--- config.mk ---
export PLATFORM = ihp-sg13g2
export DESIGN_NAME = score_frame_gen_flat
export DESIGN_NICKNAME = d
export VERILOG_FILES = /design/src/rtl/score_frame_gen_pkg.sv /design/src/rtl/score_frame_gen_if.sv /design/src/rtl/score_frame_gen_bcd_score_cnt.sv /design/src/rtl/score_frame_gen.sv /design/src/flat_wrapper.sv
export SDC_FILE = /design/constraint.sdc
export NUM_CORES = 1
export LEC_CHECK = 0
export BUFFER_PORTS_ARGS = -buffer_cell sg13g2_buf_2
export CAP_MARGIN = 40
export CORE_MARGIN = 24
export CORE_UTILIZATION = 36
export CTS_BUF_LIST = sg13g2_buf_16
export CTS_CLUSTER_SIZE = 7
export DETAILED_ROUTE_END_ITERATION = 10
export MAX_ROUTING_LAYER = Metal4
export PLACE_DENSITY = 0.61
export SLEW_MARGIN = 20
export SYNTH_ARGS = -nofsm -noshare
export SYNTH_HDL_FRONTEND = slang
export SYNTH_HIERARCHICAL = 1
export SYNTH_SLANG_ARGS = --single-unit
--- constraint.sdc ---
create_clock -name clk -period 1.21 [get_ports clk]
set_input_delay 0.1815 -clock clk [delete_from_list [all_inputs] [get_ports clk]]
set_output_delay 0.1815 -clock clk [all_outputs]
set_load 0.05 [all_outputs]
--- src/rtl/score_frame_gen_pkg.sv ---
// score_frame_gen_pkg: shared definitions for the score frame generator.
//   - active-low seven-segment codes (bit 7 = dp) for the fixed "ScorE-" text
//   - digit_seg(): BCD digit to segment code, non-BCD values show as 0
//   - state_t: refresh FSM states
package score_frame_gen_pkg;

  localparam logic [7:0] SEG_S     = 8'h92;
  localparam logic [7:0] SEG_C     = 8'hA7;
  localparam logic [7:0] SEG_O     = 8'hA3;
  localparam logic [7:0] SEG_R     = 8'hAF;
  localparam logic [7:0] SEG_E     = 8'h86;
  localparam logic [7:0] SEG_DASH  = 8'hBF;
  localparam logic [7:0] SEG_BLANK = 8'hFF;

  // Frame bytes 7..2, byte 7 is shifted out first.
  localparam logic [47:0] FRAME_TEXT = {SEG_S, SEG_C, SEG_O, SEG_R, SEG_E, SEG_DASH};

  // Cycles WAIT_BUSY tolerates drv_idle=1 before giving up on a request.
  localparam int BUSY_TIMEOUT = 4;

  typedef enum logic [1:0] {
    ST_IDLE      = 2'd0,
    ST_LOAD      = 2'd1,
    ST_WAIT_BUSY = 2'd2,
    ST_WAIT_DONE = 2'd3
  } state_t;

  function automatic logic [7:0] digit_seg(input logic [3:0] d);
    case (d)
      4'd0:    digit_seg = 8'hC0;
      4'd1:    digit_seg = 8'hF9;
      4'd2:    digit_seg = 8'hA4;
      4'd3:    digit_seg = 8'hB0;
      4'd4:    digit_seg = 8'h99;
      4'd5:    digit_seg = 8'h92;
      4'd6:    digit_seg = 8'h82;
      4'd7:    digit_seg = 8'hF8;
      4'd8:    digit_seg = 8'h80;
      4'd9:    digit_seg = 8'h90;
      default: digit_seg = 8'hC0;
    endcase
  endfunction

endpackage

--- src/rtl/score_frame_gen_if.sv ---
// score_frame_gen_if: link between the frame generator and the serial
// seven-segment driver.
//   frame    [63:0] active-low segment frame, byte 7 shifted out first
//   start           one-cycle load request to the driver
//   drv_idle        driver idle/finished flag (1 = idle)
// master = frame generator, slave = driver.
interface score_frame_gen_if;
  logic [63:0] frame;
  logic        start;
  logic        drv_idle;

  modport master (output frame, output start, input drv_idle);
  modport slave  (input frame, input start, output drv_idle);
endinterface

--- src/rtl/score_frame_gen_bcd_score_cnt.sv ---
// bcd_score_cnt: two-digit BCD score, saturating at 99.
//   clk, rst  clock, async active-high reset
//   inc       pulse: add one (no effect at 99)
//   clr       pulse: zero the score, wins over inc
//   score_bcd {tens, ones}
module bcd_score_cnt (
  input  logic       clk,
  input  logic       rst,
  input  logic       inc,
  input  logic       clr,
  output logic [7:0] score_bcd
);

  logic [3:0] tens;
  logic [3:0] ones;
  logic       at_max;

  assign at_max = (tens == 4'd9) && (ones == 4'd9);

  always_ff @(posedge clk or posedge rst) begin
    if (rst) begin
      tens <= 4'd0;
      ones <= 4'd0;
    end else if (clr) begin
      tens <= 4'd0;
      ones <= 4'd0;
    end else if (inc && !at_max) begin
      if (ones >= 4'd9) begin
        ones <= 4'd0;
        tens <= tens + 4'd1;
      end else begin
        ones <= ones + 4'd1;
      end
    end
  end

  assign score_bcd = {tens, ones};

endmodule

--- src/rtl/score_frame_gen.sv ---
// score_frame_gen: keeps the game score, builds the "ScorE-dd" segment frame
// and requests a driver refresh every REFRESH_DIV cycles.
//   clk, rst   clock, async active-high reset
//   inc, clr   score pulses (clr wins)
//   game_over  level, enables digit blinking when SCORE_BLINK_EN is defined
//   score_bcd  current score {tens, ones}
//   drv        master side of score_frame_gen_if (frame, start, drv_idle)
// Build option: SCORE_BLINK_EN adds a blink phase that blanks the two digits
// for BLINK_DIV snapshots at a time while game_over is high.
//
// state      | meaning
// ST_IDLE    | waiting for a tick (or pending tick) with the driver idle
// ST_LOAD    | frame just captured; start goes high on the next cycle
// ST_WAIT_BUSY | waiting for the driver to go busy, gives up after 4 cycles
// ST_WAIT_DONE | driver shifting, frame held until it is idle again
module score_frame_gen
  import score_frame_gen_pkg::*;
#(
  parameter int REFRESH_DIV = 65536,
  parameter int BLINK_DIV   = 16
) (
  input  logic              clk,
  input  logic              rst,
  input  logic              inc,
  input  logic              clr,
  input  logic              game_over,
  output logic [7:0]        score_bcd,
  score_frame_gen_if.master drv
);

  localparam int             PW       = (REFRESH_DIV > 1) ? $clog2(REFRESH_DIV) : 1;
  localparam logic [PW-1:0]  PRE_LAST = PW'(REFRESH_DIV - 1);
  localparam logic [1:0]     TO_LOAD  = 2'(BUSY_TIMEOUT - 1);

  state_t         state;
  state_t         state_next;
  logic [PW-1:0]  pre_cnt;
  logic           tick;
  logic           snap;
  logic           to_dec;
  logic           pending;
  logic           start_q;
  logic [1:0]     to_cnt;
  logic [63:0]    frame_q;
  logic           blank;
  logic [15:0]    digits;

  bcd_score_cnt u_score (
    .clk       (clk),
    .rst       (rst),
    .inc       (inc),
    .clr       (clr),
    .score_bcd (score_bcd)
  );

  // Free-running refresh prescaler.
  always_ff @(posedge clk or posedge rst) begin
    if (rst)       pre_cnt <= '0;
    else if (tick) pre_cnt <= '0;
    else           pre_cnt <= pre_cnt + PW'(1);
  end

  assign tick = (pre_cnt == PRE_LAST);

`ifdef SCORE_BLINK_EN
  localparam int            BW         = (BLINK_DIV > 1) ? $clog2(BLINK_DIV) : 1;
  localparam logic [BW-1:0] BLINK_LAST = BW'(BLINK_DIV - 1);

  logic [BW-1:0] blink_cnt;

  // Phase is sampled by the same snapshot that advances it, so the first
  // BLINK_DIV frames after game_over rises are still visible.
  always_ff @(posedge clk or posedge rst) begin
    if (rst) begin
      blink_cnt <= BLINK_LAST;
      blank     <= 1'b0;
    end else if (!game_over) begin
      blink_cnt <= BLINK_LAST;
      blank     <= 1'b0;
    end else if (snap) begin
      if (blink_cnt == '0) begin
        blink_cnt <= BLINK_LAST;
        blank     <= ~blank;
      end else begin
        blink_cnt <= blink_cnt - BW'(1);
      end
    end
  end
`else
  logic unused_game_over;
  assign unused_game_over = game_over;
  assign blank            = 1'b0;
`endif

  assign digits = blank ? {SEG_BLANK, SEG_BLANK}
                        : {digit_seg(score_bcd[7:4]), digit_seg(score_bcd[3:0])};

  always_ff @(posedge clk or posedge rst) begin
    if (rst) state <= ST_IDLE;
    else     state <= state_next;
  end

  always_comb begin
    state_next = state;
    snap       = 1'b0;
    to_dec     = 1'b0;
    case (state)
      ST_IDLE: begin
        if ((tick || pending) && drv.drv_idle) begin
          snap       = 1'b1;
          state_next = ST_LOAD;
        end
      end
      ST_LOAD: begin
        state_next = ST_WAIT_BUSY;
      end
      ST_WAIT_BUSY: begin
        if (!drv.drv_idle)       state_next = ST_WAIT_DONE;
        else if (to_cnt == 2'd0) state_next = ST_IDLE;
        else                     to_dec     = 1'b1;
      end
      ST_WAIT_DONE: begin
        if (drv.drv_idle) state_next = ST_IDLE;
      end
      default: state_next = ST_IDLE;
    endcase
  end

  always_ff @(posedge clk or posedge rst) begin
    if (rst) begin
      start_q <= 1'b0;
      pending <= 1'b0;
      to_cnt  <= 2'd0;
      frame_q <= {FRAME_TEXT, digit_seg(4'd0), digit_seg(4'd0)};
    end else begin
      start_q <= (state == ST_LOAD);
      // Any tick not consumed by a snapshot is remembered, one deep.
      if (tick && !snap)        pending <= 1'b1;
      else if (state == ST_LOAD) pending <= 1'b0;
      if (state == ST_LOAD) to_cnt <= TO_LOAD;
      else if (to_dec)      to_cnt <= to_cnt - 2'd1;
      if (snap) frame_q <= {FRAME_TEXT, digits};
    end
  end

  assign drv.start = start_q;
  assign drv.frame = frame_q;

endmodule

--- src/flat_wrapper.sv ---
// flat-port wrapper written by rule: the top's interface ports become plain ports
module score_frame_gen_flat import score_frame_gen_pkg::*;
#(
  parameter int REFRESH_DIV = 65536,
  parameter int BLINK_DIV   = 16
)
  (clk, rst, inc, clr, game_over, score_bcd, drv_frame, drv_start, drv_drv_idle);
  score_frame_gen_if drv_i ();
  input  logic clk;
  input  logic rst;
  input  logic inc;
  input  logic clr;
  input  logic game_over;
  output logic [7:0] score_bcd;
  output wire logic [$bits(drv_i.frame)-1:0] drv_frame;
  output wire logic [$bits(drv_i.start)-1:0] drv_start;
  input wire logic [$bits(drv_i.drv_idle)-1:0] drv_drv_idle;
  assign drv_frame = drv_i.frame;
  assign drv_start = drv_i.start;
  assign drv_i.drv_idle = drv_drv_idle;
  score_frame_gen #(.REFRESH_DIV(REFRESH_DIV), .BLINK_DIV(BLINK_DIV)) u_core (.clk(clk), .rst(rst), .inc(inc), .clr(clr), .game_over(game_over), .score_bcd(score_bcd), .drv(drv_i));
endmodule
--- ihp-sg13g2_excerpts/config.mk ---
# From ihp-sg13g2/config.mk (excerpt)
# A value set with ?= is a default, which the design's own settings replace.
export DONT_USE_CELLS += \
sg13g2_lgcp_1 \
sg13g2_sighold \
sg13g2_slgcp_1 \
sg13g2_dfrbp_2
export CORE_MARGIN ?= 17.5
export PLACE_DENSITY ?= 0.65
export MIN_ROUTING_LAYER    ?= Metal2
export MAX_ROUTING_LAYER    ?= Metal5
--- ihp-sg13g2_excerpts/tech.lef ---
# From ihp-sg13g2/lef/sg13g2_tech.lef (excerpt)
LAYER Metal2
  TYPE ROUTING ;
  DIRECTION VERTICAL ;
  PITCH 0.48 ;
  WIDTH 0.20 ;
END Metal2
LAYER Metal3
  TYPE ROUTING ;
  DIRECTION HORIZONTAL ;
  PITCH 0.42 ;
  WIDTH 0.20 ;
END Metal3
LAYER Metal4
  TYPE ROUTING ;
  DIRECTION VERTICAL ;
  PITCH 0.48 ;
  WIDTH 0.20 ;
END Metal4
LAYER Metal5
  TYPE ROUTING ;
  DIRECTION HORIZONTAL ;
  PITCH 0.42 ;
  WIDTH 0.20 ;
END Metal5
# From ihp-sg13g2/lef/sg13g2_stdcell.lef (excerpt)
SITE CoreSite
  CLASS CORE ;
  SIZE 0.48 BY 3.78 ;
END CoreSite
--- ihp-sg13g2_excerpts/setRC.tcl ---
# From ihp-sg13g2/setRC.tcl (excerpt)
# kohm/um and pF/um, for estimates until the routed wires are extracted.
set_layer_rc -layer Metal2 -resistance 2.53519E-03 -capacitance 1.69121E-04
set_layer_rc -layer Metal3 -resistance 1.54329E-03 -capacitance 1.82832E-04
set_layer_rc -layer Metal4 -resistance 6.31424E-04 -capacitance 1.66454E-04
set_layer_rc -layer Metal5 -resistance 6.84051E-04 -capacitance 8.57431E-05
set_wire_rc -signal -resistance 2.07259E-03 -capacitance 1.73072E-04
set_wire_rc -clock -resistance 2.48603E-03 -capacitance 1.44812E-04
--- ihp-sg13g2_excerpts/cells.lib ---
/* An excerpt, not the whole library; the values are those that the flow read. Cells: for some kinds
   of gate, the type with the most total area after synthesis (run 1). Some cells of the worst setup
   path after layout (run 1) are included. Some of that path's arcs have their delay table, in full.
   Of an arc's conditions, only those that set its delay on the path are kept. The other tables are
   samples, cut to their first index points. Everything else is left out. */
/* ihp-sg13g2/lib/sg13g2_stdcell_typ_1p20V_25C.lib */
library (sg13g2_stdcell_typ_1p20V_25C) {
  delay_model : table_lookup;
  capacitive_load_unit (1,pf);
  leakage_power_unit : "1pW";
  time_unit : "1ns";
  voltage_unit : "1V";
  nom_temperature : 25;
  nom_voltage : 1.2;
  operating_conditions (sg13g2_stdcell_typ_1p20V_25C) {
    process : 1;
    temperature : 25;
    voltage : 1.2;
  }
  lu_table_template (TIMING_DELAY_7x7ds1) {
    variable_1 : input_net_transition;
    variable_2 : total_output_net_capacitance;
  }
  power_lut_template (passive_POWER_7x1ds1) {
    variable_1 : input_transition_time;
  }
  cell (sg13g2_a22oi_1) {
    area : 10.8486;
    pin (Y) {
      direction : "output";
      function : "!((A1*A2)+(B1*B2))";
      timing () {
        related_pin : "B2";
        timing_sense : negative_unate;
        timing_type : combinational;
        when : "(A1 * !A2)";
        cell_fall (TIMING_DELAY_7x7ds1) {
          index_1 ("0.0186, 0.0966, 0.174, 0.3294, 0.6408, 1.263, 2.5074");
          index_2 ("0.001, 0.0234, 0.039, 0.0648, 0.108, 0.18, 0.3");
          values ( \
            "0.0346027, 0.128508, 0.192537, 0.297978, 0.474808, 0.768829, 1.25867", \
            "0.0598503, 0.170419, 0.23514, 0.340913, 0.517417, 0.811947, 1.30177", \
            "0.0741788, 0.206527, 0.275347, 0.382694, 0.559502, 0.853616, 1.34394", \
            "0.0935818, 0.263053, 0.343488, 0.461037, 0.642365, 0.936887, 1.42612", \
            "0.1207, 0.346919, 0.449692, 0.590871, 0.795374, 1.10384, 1.59528", \
            "0.156251, 0.466003, 0.601299, 0.786018, 1.0386, 1.39681, 1.92503", \
            "0.202641, 0.623543, 0.812434, 1.06019, 1.39482, 1.84742, 2.47895" \
          );
        }
      }
    }
    pin (A1) {
      direction : "input";
      capacitance : 0.00310361;
    }
    pin (A2) {
      direction : "input";
      capacitance : 0.00309569;
    }
    pin (B1) {
      direction : "input";
      capacitance : 0.00303787;
    }
    pin (B2) {
      direction : "input";
      capacitance : 0.00301539;
    }
  }
  cell (sg13g2_buf_1) {
    area : 7.2576;
    cell_leakage_power : 110.317;
    pin (X) {
      direction : "output";
      function : "A";
    }
    pin (A) {
      direction : "input";
      capacitance : 0.00226339;
    }
  }
  cell (sg13g2_dfrbpq_1) {
    area : 48.9888;
    cell_leakage_power : 510.516;
    pin (Q) {
      direction : "output";
      function : "IQ";
    }
    pin (CLK) {
      direction : "input";
      capacitance : 0.00276968;
      internal_power () {
        rise_power (passive_POWER_7x1ds1) {
          index_1 ("0.0186, 0.0966");
          values ( \
            "0.0110468, 0.0106605" \
          );
        }
      }
    }
    pin (D) {
      direction : "input";
      capacitance : 0.00141962;
    }
    pin (RESET_B) {
      direction : "input";
      capacitance : 0.00508666;
    }
    ff (IQ,IQN) {
      clear : "RESET_B'";
      clocked_on : "CLK";
      next_state : "D";
    }
  }
  cell (sg13g2_nand4_1) {
    area : 10.8864;
    pin (Y) {
      direction : "output";
      function : "!(A*B*C*D)";
      timing () {
        related_pin : "B";
        timing_sense : negative_unate;
        timing_type : combinational;
        cell_fall (TIMING_DELAY_7x7ds1) {
          index_1 ("0.0186, 0.0966, 0.174, 0.3294, 0.6408, 1.263, 2.5074");
          index_2 ("0.001, 0.0234, 0.039, 0.0648, 0.108, 0.18, 0.3");
          values ( \
            "0.0712232, 0.249198, 0.371532, 0.573904, 0.912287, 1.4768, 2.41725", \
            "0.0971045, 0.281225, 0.404159, 0.607289, 0.945852, 1.51009, 2.45048", \
            "0.115536, 0.311595, 0.435433, 0.638403, 0.97753, 1.54208, 2.48256", \
            "0.142168, 0.366828, 0.495835, 0.701153, 1.0408, 1.60588, 2.54714", \
            "0.179651, 0.458491, 0.602686, 0.821321, 1.16821, 1.73442, 2.67545", \
            "0.235331, 0.597597, 0.774187, 1.02576, 1.4034, 1.98936, 2.93715", \
            "0.322433, 0.80121, 1.02814, 1.34115, 1.78887, 2.44142, 3.4374" \
          );
        }
      }
    }
    pin (A) {
      direction : "input";
      capacitance : 0.00287103;
    }
    pin (B) {
      direction : "input";
      capacitance : 0.00301034;
    }
    pin (C) {
      direction : "input";
      capacitance : 0.00302907;
    }
    pin (D) {
      direction : "input";
      capacitance : 0.00299934;
    }
  }
  cell (sg13g2_xnor2_1) {
    area : 14.5152;
    cell_leakage_power : 194.767;
    pin (Y) {
      direction : "output";
      function : "!(A^B)";
    }
    pin (A) {
      direction : "input";
      capacitance : 0.00562179;
    }
    pin (B) {
      direction : "input";
      capacitance : 0.00508831;
    }
  }
}
== Yosys cells after proc, flatten, opt, wreduce, memory -nomap -nowiden ==
Memories as Yosys holds them, arrays and structs flattened. A register that Yosys moved wholly into a read port is not among the register bits.
Cells that the tools add are included.
Widths: inputs -> output; s select.

* $add $sub $neg: 4
* Multipliers: 0
* Divide/modulo/power cells: 0
* Magnitude comparators: 1
* Equal/unequal tests: 9
* Shift-type cells: 0
* Muxes and demuxes: 21
* Bitwise logic cells: 0
* Reductions and logical operators: 15

{| class="wikitable"
|+ Operator list
! cell !! count
|-
| $mux 4 || 6
|-
| $add 16x1->16 const B || 1
|-
| $eq 16x16->1 const B || 1
|-
| $mux 16 || 1
|-
| $mux 2 || 6
|-
| $add 4x1->4 const B || 2
|-
| $eq 4x4->1 const B || 2
|-
| $pmux 2 s4 || 1
|-
| $reduce_bool 2->1 || 4
|-
| $mux 1 || 7
|-
| $eq 2x2->1 const B || 2
|-
| $ge 4x4->1 const B || 1
|-
| $logic_and 1x1->1 || 4
|-
| $logic_not 2->1 || 2
|-
| $ne 3x2->1 const B || 1
|-
| $reduce_and 3->1 || 1
|-
| $eq 2x1->1 const B || 1
|-
| $logic_not 1->1 || 2
|-
| $ne 2x1->1 const B || 1
|-
| $ne 2x2->1 const B || 1
|-
| $reduce_and 2->1 || 1
|-
| $sub 2x1->2 const B || 1
|-
| $logic_or 1x1->1 || 1
|}

* Bits in registers: 46
* Bits in latches: 0
* RAM bits: 0
* ROM bits: 224
* Input bits: 6
* Output and inout port bits: 73
* Logic and storage cells: 60
* Memories: 2

{| class="wikitable"
|+ Memory list
! memory !! depth !! width !! read ports !! clocked after Yosys merged registers in !! write ports !! RTL line !! source
|-
| (no name shown) || 16 || 7 || 1 || 1 || 0 || score_frame_gen_pkg.sv:29 || <nowiki>case (d)</nowiki>
|-
| (no name shown) || 16 || 7 || 1 || 1 || 0 || score_frame_gen_pkg.sv:29 ||
|}

== Depth between registers and ports, before layout ==
Gate-level depths: netlist (run 1).

* Depth in word-level cells: 8
* Mapped depth: 6
* Mapped depth without buffers: 4

== Hierarchy ==
Netlist (run 1), hierarchy kept.

{| class="wikitable"
|+ Modules (own cells, without submodules)
! module !! instances !! cells an instance !! area each (um2) !! seq. area each (um2)
|-
| score_frame_gen || 1 || 210 || 3519.8 || 1763.6
|-
| bcd_score_cnt || 1 || 56 || 836.4 || 391.9
|}

== Worst setup path after synthesis (run 1) ==
No wires, ideal clock.

* Path type: flip-flop to flip-flop
* From: reg u_core.pre_cnt[1]
* To: reg u_core.frame_q[10] (netlist: u_core/drv.frame[10])
* Setup time: 0.121 ns
* Arrival: 1.037 ns
* Data required time: 1.089 ns
* Setup slack: 0.052 ns
* Stages on the path, launching flop included: 7
* Path buffers: 2
* Clock period less this slack: 1.158 ns
* Cells stage by stage: dfrbpq_1 nand4_1 nor3_2 a22oi_1 buf_4 buf_16 mux2_1

* Longest elaborated chain between the ends: 5

{| class="wikitable"
|+ Ends and longest elaborated chain
! element !! RTL line !! source
|-
| start, declared || score_frame_gen.sv:37 || <nowiki>logic [PW-1:0] pre_cnt;</nowiki>
|-
| start signal, assigned || score_frame_gen.sv:60 || <nowiki>else pre_cnt <= pre_cnt + PW'(1);</nowiki>
|-
| $eq 16x16->1 || score_frame_gen.sv:63 || <nowiki>assign tick = (pre_cnt == PRE_LAST);</nowiki>
|-
| $logic_or 1x1->1 || score_frame_gen.sv:109 || <nowiki>if ((tick || pending) && drv.drv_idle) begin</nowiki>
|-
| $logic_and 1x1->1 || score_frame_gen.sv:109 ||
|-
| $mux 1 || score_frame_gen.sv:109 ||
|-
| $mux 1 || score_frame_gen.sv:107 || <nowiki>case (state)</nowiki>
|-
| end, declared || score_frame_gen.sv:44 || <nowiki>logic [63:0] frame_q;</nowiki>
|}

Every way passes these cells.
A chain may end at the register's enable or synchronous reset.

== Worst setup path after layout (run 1) ==
* From: reg u_core.pre_cnt[1]
* To: reg u_core.frame_q[2] (netlist: u_core/drv.frame[2])

The elaborated chain is that of the path after synthesis.

== The excerpt's cells in the synthesized netlist (run 1) ==
{| class="wikitable"
|+ Instances and area
! cell !! count !! total area (um2)
|-
| dfrbpq_1 || 44 || 2155.5
|-
| buf_1 || 54 || 391.9
|-
| xnor2_1 || 18 || 261.3
|-
| nand4_1 || 6 || 65.3
|-
| a22oi_1 || 3 || 32.5
|-
| types not in the excerpt (28) || 141 || 1449.7
|-
| total || 266 || 4356.3
|}

== Slew, load and delay along the final worst setup path (run 1) ==
With extracted wires. A load is pins plus wire; the timer also models wire resistance, so a delay can differ from the table's value at that load.

* Path type: flip-flop to flip-flop
* Launch clock arrival: 0.1607 ns

{| class="wikitable"
|+ Arcs
! cell !! pins !! transitions !! wire delay to the input (ns) !! input slew (ns) !! fanout !! load (pF) !! arc delay (ns) !! output arrival (ns)
|-
| dfrbpq_1 || CLK to Q || rise to rise || 0.0000 || 0.0222 || 5 || 0.0215 || 0.2175 || 0.3782
|-
| nand4_1 || B to Y || rise to fall || 0.0002 || 0.0942 || 2 || 0.0115 || 0.1827 || 0.5612
|-
| nor3_2 || B to Y || fall to rise || 0.0002 || 0.1609 || 2 || 0.0099 || 0.1438 || 0.7051
|-
| a22oi_1 || B2 to Y || rise to fall || 0.0001 || 0.1150 || 2 || 0.0107 || 0.1135 || 0.8187
|-
| buf_2 || A to X || fall to fall || 0.0001 || 0.0971 || 7 || 0.0417 || 0.1528 || 0.9715
|-
| mux2_2 || S to X || fall to fall || 0.0006 || 0.0771 || 1 || 0.0036 || 0.1574 || 1.1295
|}

* Arrival: 1.1296 ns
* Data required time: 1.2512 ns
* Setup slack: 0.1217 ns

==> results of run 1 <==
==> layer usage <==
metal	share of wire [%]	routed length, um	GRT usage [%]
Metal2	48	3622	9.464
Metal3	52	3926	7.874
Metal4	0.51	39	0
Metal5	0	0	-
==> path summary, 6_finish.rpt <==
path,slack [ns],to,cells after the start
setup reg to reg,0.12,u_core/drv.frame[2]$_DFFE_PP0P_,5
setup / recovery,0.12,u_core/drv.frame[2]$_DFFE_PP0P_,5
hold reg to reg,0.28,u_core/pre_cnt[7]$_DFF_PP0_,1
max in group asynchronous,0.58,u_core/pre_cnt[14]$_DFF_PP0_,3
min in group asynchronous,0.34,u_core/to_cnt[0]$_DFFE_PP0P_,2
hold / removal,0.16,u_core/u_score/tens[2]$_DFFE_PP0P_,2
==> where the power goes <==
group / switching, mW / internal [mW]
combinational: 0.363 / 0.119
clock: 0.432 / 1.09
sequential: 0.0604 / 2.12
==> state kept, by name, indices dropped and copies added, names as in the netlist <==
register	flops
u_core/drv.frame	14
u_core/drv.start	1
u_core/pending	1
u_core/pre_cnt	16
u_core/state	2
u_core/to_cnt	2
u_core/u_score/ones	4
u_core/u_score/tens	4
==> layout by cell type, fill, tap and decap left out, types with 13 or more instances in the layout <==
cell type  Yosys  routed
tielo          1      20
buf_2          0      30
xnor2_1       18      18
tiehi          1      30
buf_1         54      19
dfrbpq_1      44      44
inv_1         15      19
nor2_1        17      17
nand2_1       13      13
==> worst max-delay path, stage by stage (launching register included) <==
cell      delay, ns
dfrbpq_1       0.22
nand4_1        0.18
nor3_2         0.14
a22oi_1        0.11
buf_2          0.15
mux2_2         0.16
==> area by class of cell <==
cell class,instances,area share [%]
inverters,15,1.599
repair buffers,50,8.313
clock buffers,9,7.993
tie cells,50,7.105
multi-input cells,149,32.36
flip-flops and latches,44,42.20
clock inverters,4,0.4263
==> logic make-up after synthesis <==
group / Yosys count / synth area share [%]
muxes: 15 / 6.456
other: 2 / 0.3332
buffers and inverters: 71 / 12.25
DFF: 44 / 49.48
and+or+nand+nor: 83 / 17.41
xor gates and xnor gates: 21 / 6.997
AOI/OAI and AO/OA: 30 / 7.078
==> stage by stage <==
stage                     instance area [sq um]  cells  hold slack [ns]
after floorplan                            4705    314           0.2553
after global routing                       5108    321           0.1575
final                                      5108    321           0.1620
after global placement                     4663    307           0.2732
after detailed placement                   4663    307           0.2762
after CTS                                  5093    320           0.1499
==> what timing repair did <==
item,in CTS,in global routing
setup endpoints to repair,0,5
hold buffers,0,0
setup buffers,0,1
resized for setup,0,2
==> impl_metrics.toml, run 1 <==
[outcome]
status = "complete, no violations"

[clock_tree]
h-tree-depth = 3
clockRootBuffer = "buf_16"
cts.sinks = 44
cts_tree = "done"
clk_path_buf_depth = 2
cts_buffers = 9
clock_latency_ns = 0.16
path_clk_slew_ns = 0.02

[synth]
syn-cell-area_sq_um = 4356
synth_commonest_cells = "buf_1 (54), dfrbpq_1 (44), xnor2_1 (18)"
synth_cells = 266
ys_seq_area_share_pct = 49.48
yosysMostFrequentCell = "buf_1"
yosysWarnings = 33
syn_area_per_cell_sq_um = 16.38
synth_flop_cell = "dfrbpq_1"
synth.top_cell.area_share_pct = 49.48
yosysUniqueCellTypes = 33
ys_top_cells_by_area = "dfrbpq_1 (49%), buf_1 (9.0%), xnor2_1 (6.0%), mux2_1 (4.2%), nor2_1 (2.8%)"
ys_ff_latch = 44
synth_top_cell_by_area = "dfrbpq_1"

[worst_setup_path]
path_max_fanout = 7
path_class = "flop to flop"
crit_start = "u_core/pre_cnt[1]$_DFF_PP0_"
reg2reg_from = "u_core/pre_cnt[1]$_DFF_PP0_"
crit_path_start_kind = "flop"
cp.arrival_ns = 1.13
end_kind = "flop"
required_ns = 1.25

[timing]
finalCriticalPeriod_ns = 1.088
setup_ws_ns = 0.1217
slew_violations = 0
setup_viol = 0
worstMarginPinSlew_ns = 0.2408
drv_fanout = 0
clock_skew_ns = 0.004745
relSlewSlack_pct = 90.40
timing.final.hold_violations = 0
rsz0062_at_grt = "false"
max_freq_mhz = 918.9
fin_crit_sh_pct = 89.94
finalSetupTns_ns = 0

[pwr]
ir_drop_uv = 16370
p_leak_nw = 437.5
cellPowerDensity_nw_per_um2 = 818.9
total_power_mw = 4.182

[final_layout]
utilization_pct = 43.90
seq_area_sq_um = 2156
diodes = 0
nNetsFinal = 325
syn2layout_area_growth_pct = 17.24
multi_input_area_sq_um = 1653
drive_above_1_share_pct = 15.26
fillers = 690

[placed_design]
dpl_worst_slack_ns = 0.09968
portBuffers = 27
gp_congestion = 0.6427
hpwlAfterDp_um = 6150

[detailed_routing]
viasPerCell = 5.336
first_iter_violations = 71
drc_errors = 0
vias = 1713
ant_nets = 0
finalWirelength_um = 7588
firstDrtPassIters = 4
routedWlPerCell_um = 23.64

[floorplanning]
die-area_sq_um = 24970
tapCellCount = 0
core_sq_um = 11630
start_util_pct = 37.45
rows = 28
die_x_um = 158.0
die_y_um = 158.0
ios = 79

[global_route]
grt_overflow = 0
grt_max_degree = 9
antenna_found_initial = 0
grt_pass1_vias = 1841
grt_pass1_wl_um = 11640
groute.usage.overall_pct = 5.968

[run]
maxCapViolCount = 0

[worst_hold_path]
min_from = "clr"
min_path_type = "input port to flop"
Power figures use the tool's default switching activity.
==> inputs of run 2 (changes only) <==
--- a/config.mk
+++ b/config.mk
@@ -5,15 +5,15 @@
 export SDC_FILE = /design/constraint.sdc
 export NUM_CORES = 1
 export LEC_CHECK = 0
-export BUFFER_PORTS_ARGS = -buffer_cell sg13g2_buf_2
 export CAP_MARGIN = 40
 export CORE_MARGIN = 24
 export CORE_UTILIZATION = 36
 export CTS_BUF_LIST = sg13g2_buf_16
 export CTS_CLUSTER_SIZE = 7
 export DETAILED_ROUTE_END_ITERATION = 10
+export DONT_BUFFER_PORTS = 1
 export MAX_ROUTING_LAYER = Metal4
-export PLACE_DENSITY = 0.61
+export PLACE_DENSITY = 0.53
 export SLEW_MARGIN = 20
 export SYNTH_ARGS = -nofsm -noshare
 export SYNTH_HDL_FRONTEND = slang
==> run 2 against run 1 <==
Power fell by 0.72%. Setup slack got worse by 0.016 ns. Final cell count decreased by 6.2%. Wire length decreased by 1.2%. Maximum frequency decreased by 1.4%. Sequential share of layout area rose by 1.5 points.
==> impl_metrics.toml, run 2 (synthesized netlist as in run 1, its figures left out) <==
[floorplanning]
die_y_um = 158.0
rows = 28
core_sq_um = 11630
ios = 79
die-area_sq_um = 24970
die_x_um = 158.0
start_util_pct = 37.45
tapCellCount = 0

[detailed_routing]
viasPerCell = 5.269
wl_metal4_um = 23
first_iter_violations = 68
vias = 1586
drc_errors = 0
wl_metal2_um = 3723
firstDrtPassIters = 4
finalWirelength_um = 7499
ant_nets = 0
routedWlPerCell_um = 24.91
route.metal3.wl_um = 3751

[worst_setup_path]
cp.arrival_ns = 1.15
end_kind = "flop"
path_max_fanout = 6
required_ns = 1.25
reg2reg_from = "u_core/pre_cnt[1]$_DFF_PP0_"
crit_path_start_kind = "flop"
path_class = "flop to flop"
crit_start = "u_core/pre_cnt[1]$_DFF_PP0_"

[timing]
slew_violations = 0
finalCriticalPeriod_ns = 1.104
clock_skew_ns = 0.003420
max_freq_mhz = 905.6
relSlewSlack_pct = 89.18
setup_ws_ns = 0.1058
fin_crit_sh_pct = 91.26
timing.final.hold_violations = 0
finalSetupTns_ns = 0
setup_viol = 0
worstMarginPinSlew_ns = 0.2714
drv_fanout = 0

[final_layout]
layout_common_cells = "dfrbpq_1 (44), tiehi (30), buf_1 (21)"
final_cells = 301
largest_reg_flops = 16
syn2layout_area_growth_pct = 13.33
top_register = "u_core/pre_cnt"
nNetsFinal = 305
mostFrequentLayoutCell = "dfrbpq_1"
drive_above_1_share_pct = 8.970
diodes = 0

[placed_design]
dpl_worst_slack_ns = 0.03916
hpwlAfterDp_um = 6041
portBuffers = 0
gp_congestion = 0.6297
dpl.cell_count = 287

[run]
maxCapViolCount = 0

[outcome]
status = "complete, no violations"

[global_route]
grt_max_degree = 11
grt_pass1_vias = 1756
grt_pass1_wl_um = 11580
antenna_found_initial = 0
grt_overflow = 0
groute.usage.overall_pct = 6.024

[pwr]
p_leak_nw = 441.4
cellPowerDensity_nw_per_um2 = 841.1
total_power_mw = 4.152
ir_drop_uv = 11300

[clock_tree]
h-tree-depth = 3
holdBufCountCts = 0
clock_latency_ns = 0.16
path_clk_slew_ns = 0.02
cts.sinks = 44
cts_tree = "done"
clk_path_buf_depth = 2
clockRootBuffer = "buf_16"
cts_buffers = 9

[worst_hold_path]
min_path_type = "input port to flop"
min_from = "clr"
run 2: through the flow:
| stage | hold WS [ns] | area, sq um | utilization [%] |
|---|---|---|---|
| 2_1_floorplan | 0.2553 | 4705 | - |
| 3_3_place_gp | 0.2425 | 4487 | 38.57 |
| 3_5_place_dp | 0.2411 | 4487 | 38.57 |
| 4_1_cts | 0.06405 | 4917 | 42.26 |
| 5_1_grt | 0.06489 | 4937 | 42.44 |
| 6_report | 0.07297 | 4937 | 42.44 |
run 2: metal layers:
metal / vias to the layer above / part of all wire (%) / GRT usage, %
Metal1: 897 / - / -
Metal2: 679 / 50 / 9.725
Metal3: 10 / 50 / 7.817
Metal4: 0 / 0.31 / 0
Metal5: - / 0 / -
run 2: worst paths after layout:
path / endpoint / slack [ns] / cells past startpoint
max reg2reg: u_core/drv.frame[3]$_DFFE_PP0P_ / 0.11 / 6
min in group asynchronous: u_core/pre_cnt[6]$_DFF_PP0_ / 0.32 / 1
min reg2reg: u_core/pre_cnt[7]$_DFF_PP0_ / 0.28 / 1
max: u_core/drv.frame[3]$_DFFE_PP0P_ / 0.11 / 6
max in group asynchronous: u_core/pre_cnt[10]$_DFF_PP0_ / 0.61 / 3
min: u_core/u_score/ones[2]$_DFFE_PP0P_ / 0.07 / 1
run 2: cell type report:
cell class	count	area, sq um
Clock buffer	9	408.2
Clock inverter	4	21.77
Fill cell	716	6697
Inverter	15	81.65
Multi-Input combinational cell	149	1653
Sequential cell	44	2156
Tie cell	50	362.9
Timing Repair Buffer	30	254.0
run 2: worst max-delay path, stage by stage, from the launching register on:
cell and delay, ns:
dfrbpq_1 0.23, nand4_1 0.17, nor3_2 0.14, a22oi_1 0.09, buf_4 0.10, buf_2 0.11, mux2_2 0.15
run 2: where the power goes:
group	switching, mW	internal [mW]
combinational	0.262	0.0888
clock	0.450	1.09
sequential	0.142	2.12
total	0.854	3.30
run 2: repair_timing:
action | CTS | global route
resized for setup | 0 | 3
setup endpoints to repair | 0 | 14
hold endpoints to repair | 0 | 0
setup buffers | 0 | 1
==> inputs of run 3 (changes only) <==
--- a/config.mk
+++ b/config.mk
@@ -5,15 +5,18 @@
 export SDC_FILE = /design/constraint.sdc
 export NUM_CORES = 1
 export LEC_CHECK = 0
+export BUFFER_PORTS_ARGS = -buffer_cell sg13g2_buf_2
 export CAP_MARGIN = 40
+export CELL_PAD_IN_SITES_DETAIL_PLACEMENT = 0
+export CELL_PAD_IN_SITES_GLOBAL_PLACEMENT = 1
 export CORE_MARGIN = 24
 export CORE_UTILIZATION = 36
 export CTS_BUF_LIST = sg13g2_buf_16
 export CTS_CLUSTER_SIZE = 7
 export DETAILED_ROUTE_END_ITERATION = 10
-export DONT_BUFFER_PORTS = 1
 export MAX_ROUTING_LAYER = Metal4
-export PLACE_DENSITY = 0.53
+export PLACE_DENSITY = 0.76
+export SETUP_SLACK_MARGIN = 0.05
 export SLEW_MARGIN = 20
 export SYNTH_ARGS = -nofsm -noshare
 export SYNTH_HDL_FRONTEND = slang
==> run 3 against run 2 <==
Maximum frequency is 1.7% higher. Critical path depth stayed put. Non-clock buffer count is 24 higher. Setup slack better by 0.018 ns. Utilization is 2.0 points higher. Sequential power is 4% lower. Power is 1.1% higher. Register-to-register slack better by 0.02 ns. Die area stayed put.
==> impl_metrics.toml, run 3 (synthesized netlist as in run 1, its figures left out) <==
[timing]
drv_fanout = 0
worstMarginPinSlew_ns = 0.2430
setup_ws_ns = 0.1240
rsz0062_at_grt = "false"
finalSetupTns_ns = 0
setup_viol = 0
relSlewSlack_pct = 90.31
finalCriticalPeriod_ns = 1.086
fin_crit_sh_pct = 89.76
clock_skew_ns = 0.003120
timing.final.hold_violations = 0
slew_violations = 0
max_freq_mhz = 920.8

[clock_tree]
cts_tree = "done"
clockRootBuffer = "buf_16"
cts.sinks = 44
path_clk_slew_ns = 0.02
cts_buffers = 9
clock_latency_ns = 0.16
clk_path_buf_depth = 2
holdBufCountCts = 0
h-tree-depth = 3

[floorplanning]
rows = 28
core_sq_um = 11630
start_util_pct = 37.45
tapCellCount = 0
die_y_um = 158.0
die_x_um = 158.0
die-area_sq_um = 24970
ios = 79

[detailed_routing]
first_iter_violations = 123
finalWirelength_um = 7624
viasPerCell = 5.166
drc_errors = 0
routedWlPerCell_um = 23.46
vias = 1679
ant_nets = 0
firstDrtPassIters = 4

[worst_hold_path]
min_path_type = "input port to flop"
min_from = "clr"
min_to = "u_core/u_score/tens[2]$_DFFE_PP0P_"
holdPathStages = 2

[worst_setup_path]
reg2regPathDepth = 6
rr_endpoint = "u_core/drv.frame[0]$_DFFE_PP0P_"
crit_path_start_kind = "flop"
reg2reg_from = "u_core/pre_cnt[4]$_DFF_PP0_"
path_class = "flop to flop"
reg2reg_slack_ns = 0.12
end_kind = "flop"
path_max_fanout = 4
cp.arrival_ns = 1.13
required_ns = 1.25

[placed_design]
portBuffers = 27
hpwlAfterDp_um = 6258
gp_congestion = 0.6517
dpl_worst_slack_ns = 0.01856

[pwr]
ir_drop_uv = 9022
cellPowerDensity_nw_per_um2 = 812.7
p_comb_share_pct = 11.5
power.share.clock_pct = 36.6
p_int_mw = 3.327
p_leak_nw = 429.5
p_sw_share_pct = 20.73
total_power_mw = 4.198
switchingPower_mw = 0.8702
seqPwrFrac_pct = 51.8

[final_layout]
syn2layout_area_growth_pct = 18.58
top_register = "u_core/pre_cnt"
nNetsFinal = 329
mostFrequentLayoutCell = "dfrbpq_1"
largest_reg_flops = 16
layout_common_cells = "dfrbpq_1 (44), buf_2 (31), tiehi (30)"
diodes = 0
drive_above_1_share_pct = 16.00
fillers = 703

[global_route]
groute.usage.overall_pct = 6.053
grt_pass1_wl_um = 11750
grt_max_degree = 9
grt_pass1_vias = 1793
antenna_found_initial = 0
grt_overflow = 0

[run]
maxCapViolCount = 0

[outcome]
status = "complete, no violations"
-- run 3: changes by cell type in the layout (fill, tap and decap cells not counted), sizes merged --
cell / delta
buf: +24
-- run 3: repair_timing --
item | in CTS | in global routing
endpoints found under the setup margin | 4 | 15
pin swaps | 0 | 3
gates resized for setup | 1 | 4
hold endpoints to repair | 0 | 0
setup buffers | 0 | 2
-- run 3: through the flow --
stage	cell area (sq um)	instances	utilization [%]	hold slack (ns)
after floorplan	4705	314	-	0.2553
after CTS	5120	323	44.01	0.1592
after global placement	4685	310	40.27	0.2730
after detailed placement	4685	310	40.27	0.2727
after global routing	5166	325	44.40	0.1714
final	5166	325	44.40	0.1663
-- run 3: final cells by class --
class	instances	area (sq um)	area share, %
sequential	44	2156	41.73
multi-input combinational	149	1664	32.21
timing repair buffer	54	471.7	9.132
clock buffer	9	408.2	7.903
tie	50	362.9	7.025
inverter	15	81.65	1.581
clock inverter	4	21.77	0.4215
-- run 3: per-layer routing --
metal	vias to the layer above	wire [um]	GRT usage, %
Metal2	724	3910	10.30
Metal4	0	34	0
Metal1	939	-	-
Metal5	-	0	-
Metal3	16	3679	7.444
-- run 3: worst max path at each step --
stage                                           start                          endpoint  depth (start not counted)  slack [ns]
after global routing      u_core/pre_cnt[9]$_DFF_PP0_   u_core/drv.frame[0]$_DFFE_PP0P_                          6        0.06
after global placement                   drv_drv_idle   u_core/drv.frame[3]$_DFFE_PP0P_                          6        0.08
final                     u_core/pre_cnt[4]$_DFF_PP0_   u_core/drv.frame[0]$_DFFE_PP0P_                          6        0.12
after CTS                 u_core/state[0]$_DFFE_PP0P_  u_core/drv.frame[14]$_DFFE_PP1P_                          5        0.09
after detailed placement                 drv_drv_idle   u_core/drv.frame[3]$_DFFE_PP0P_                          6        0.02
after floorplan           u_core/pre_cnt[1]$_DFF_PP0_  u_core/drv.frame[10]$_DFFE_PP0P_                          6        0.05
-- run 3: power by group through the flow --
stage	logic (mW)	registers, mW	clock network, mW
floorplan	0.334	2.26	0
global placement	0.474	2.19	0
detailed placement	0.481	2.19	0
CTS	0.481	2.18	1.56
global route	0.525	2.19	1.62
finish	0.484	2.18	1.54
-- run 3: critical path: stages (launching register included) --
cell      delay (ns)
dfrbpq_1        0.21
nand4_1         0.19
nor3_2          0.13
a22oi_1         0.09
buf_4           0.10
buf_1           0.10
mux2_2          0.15
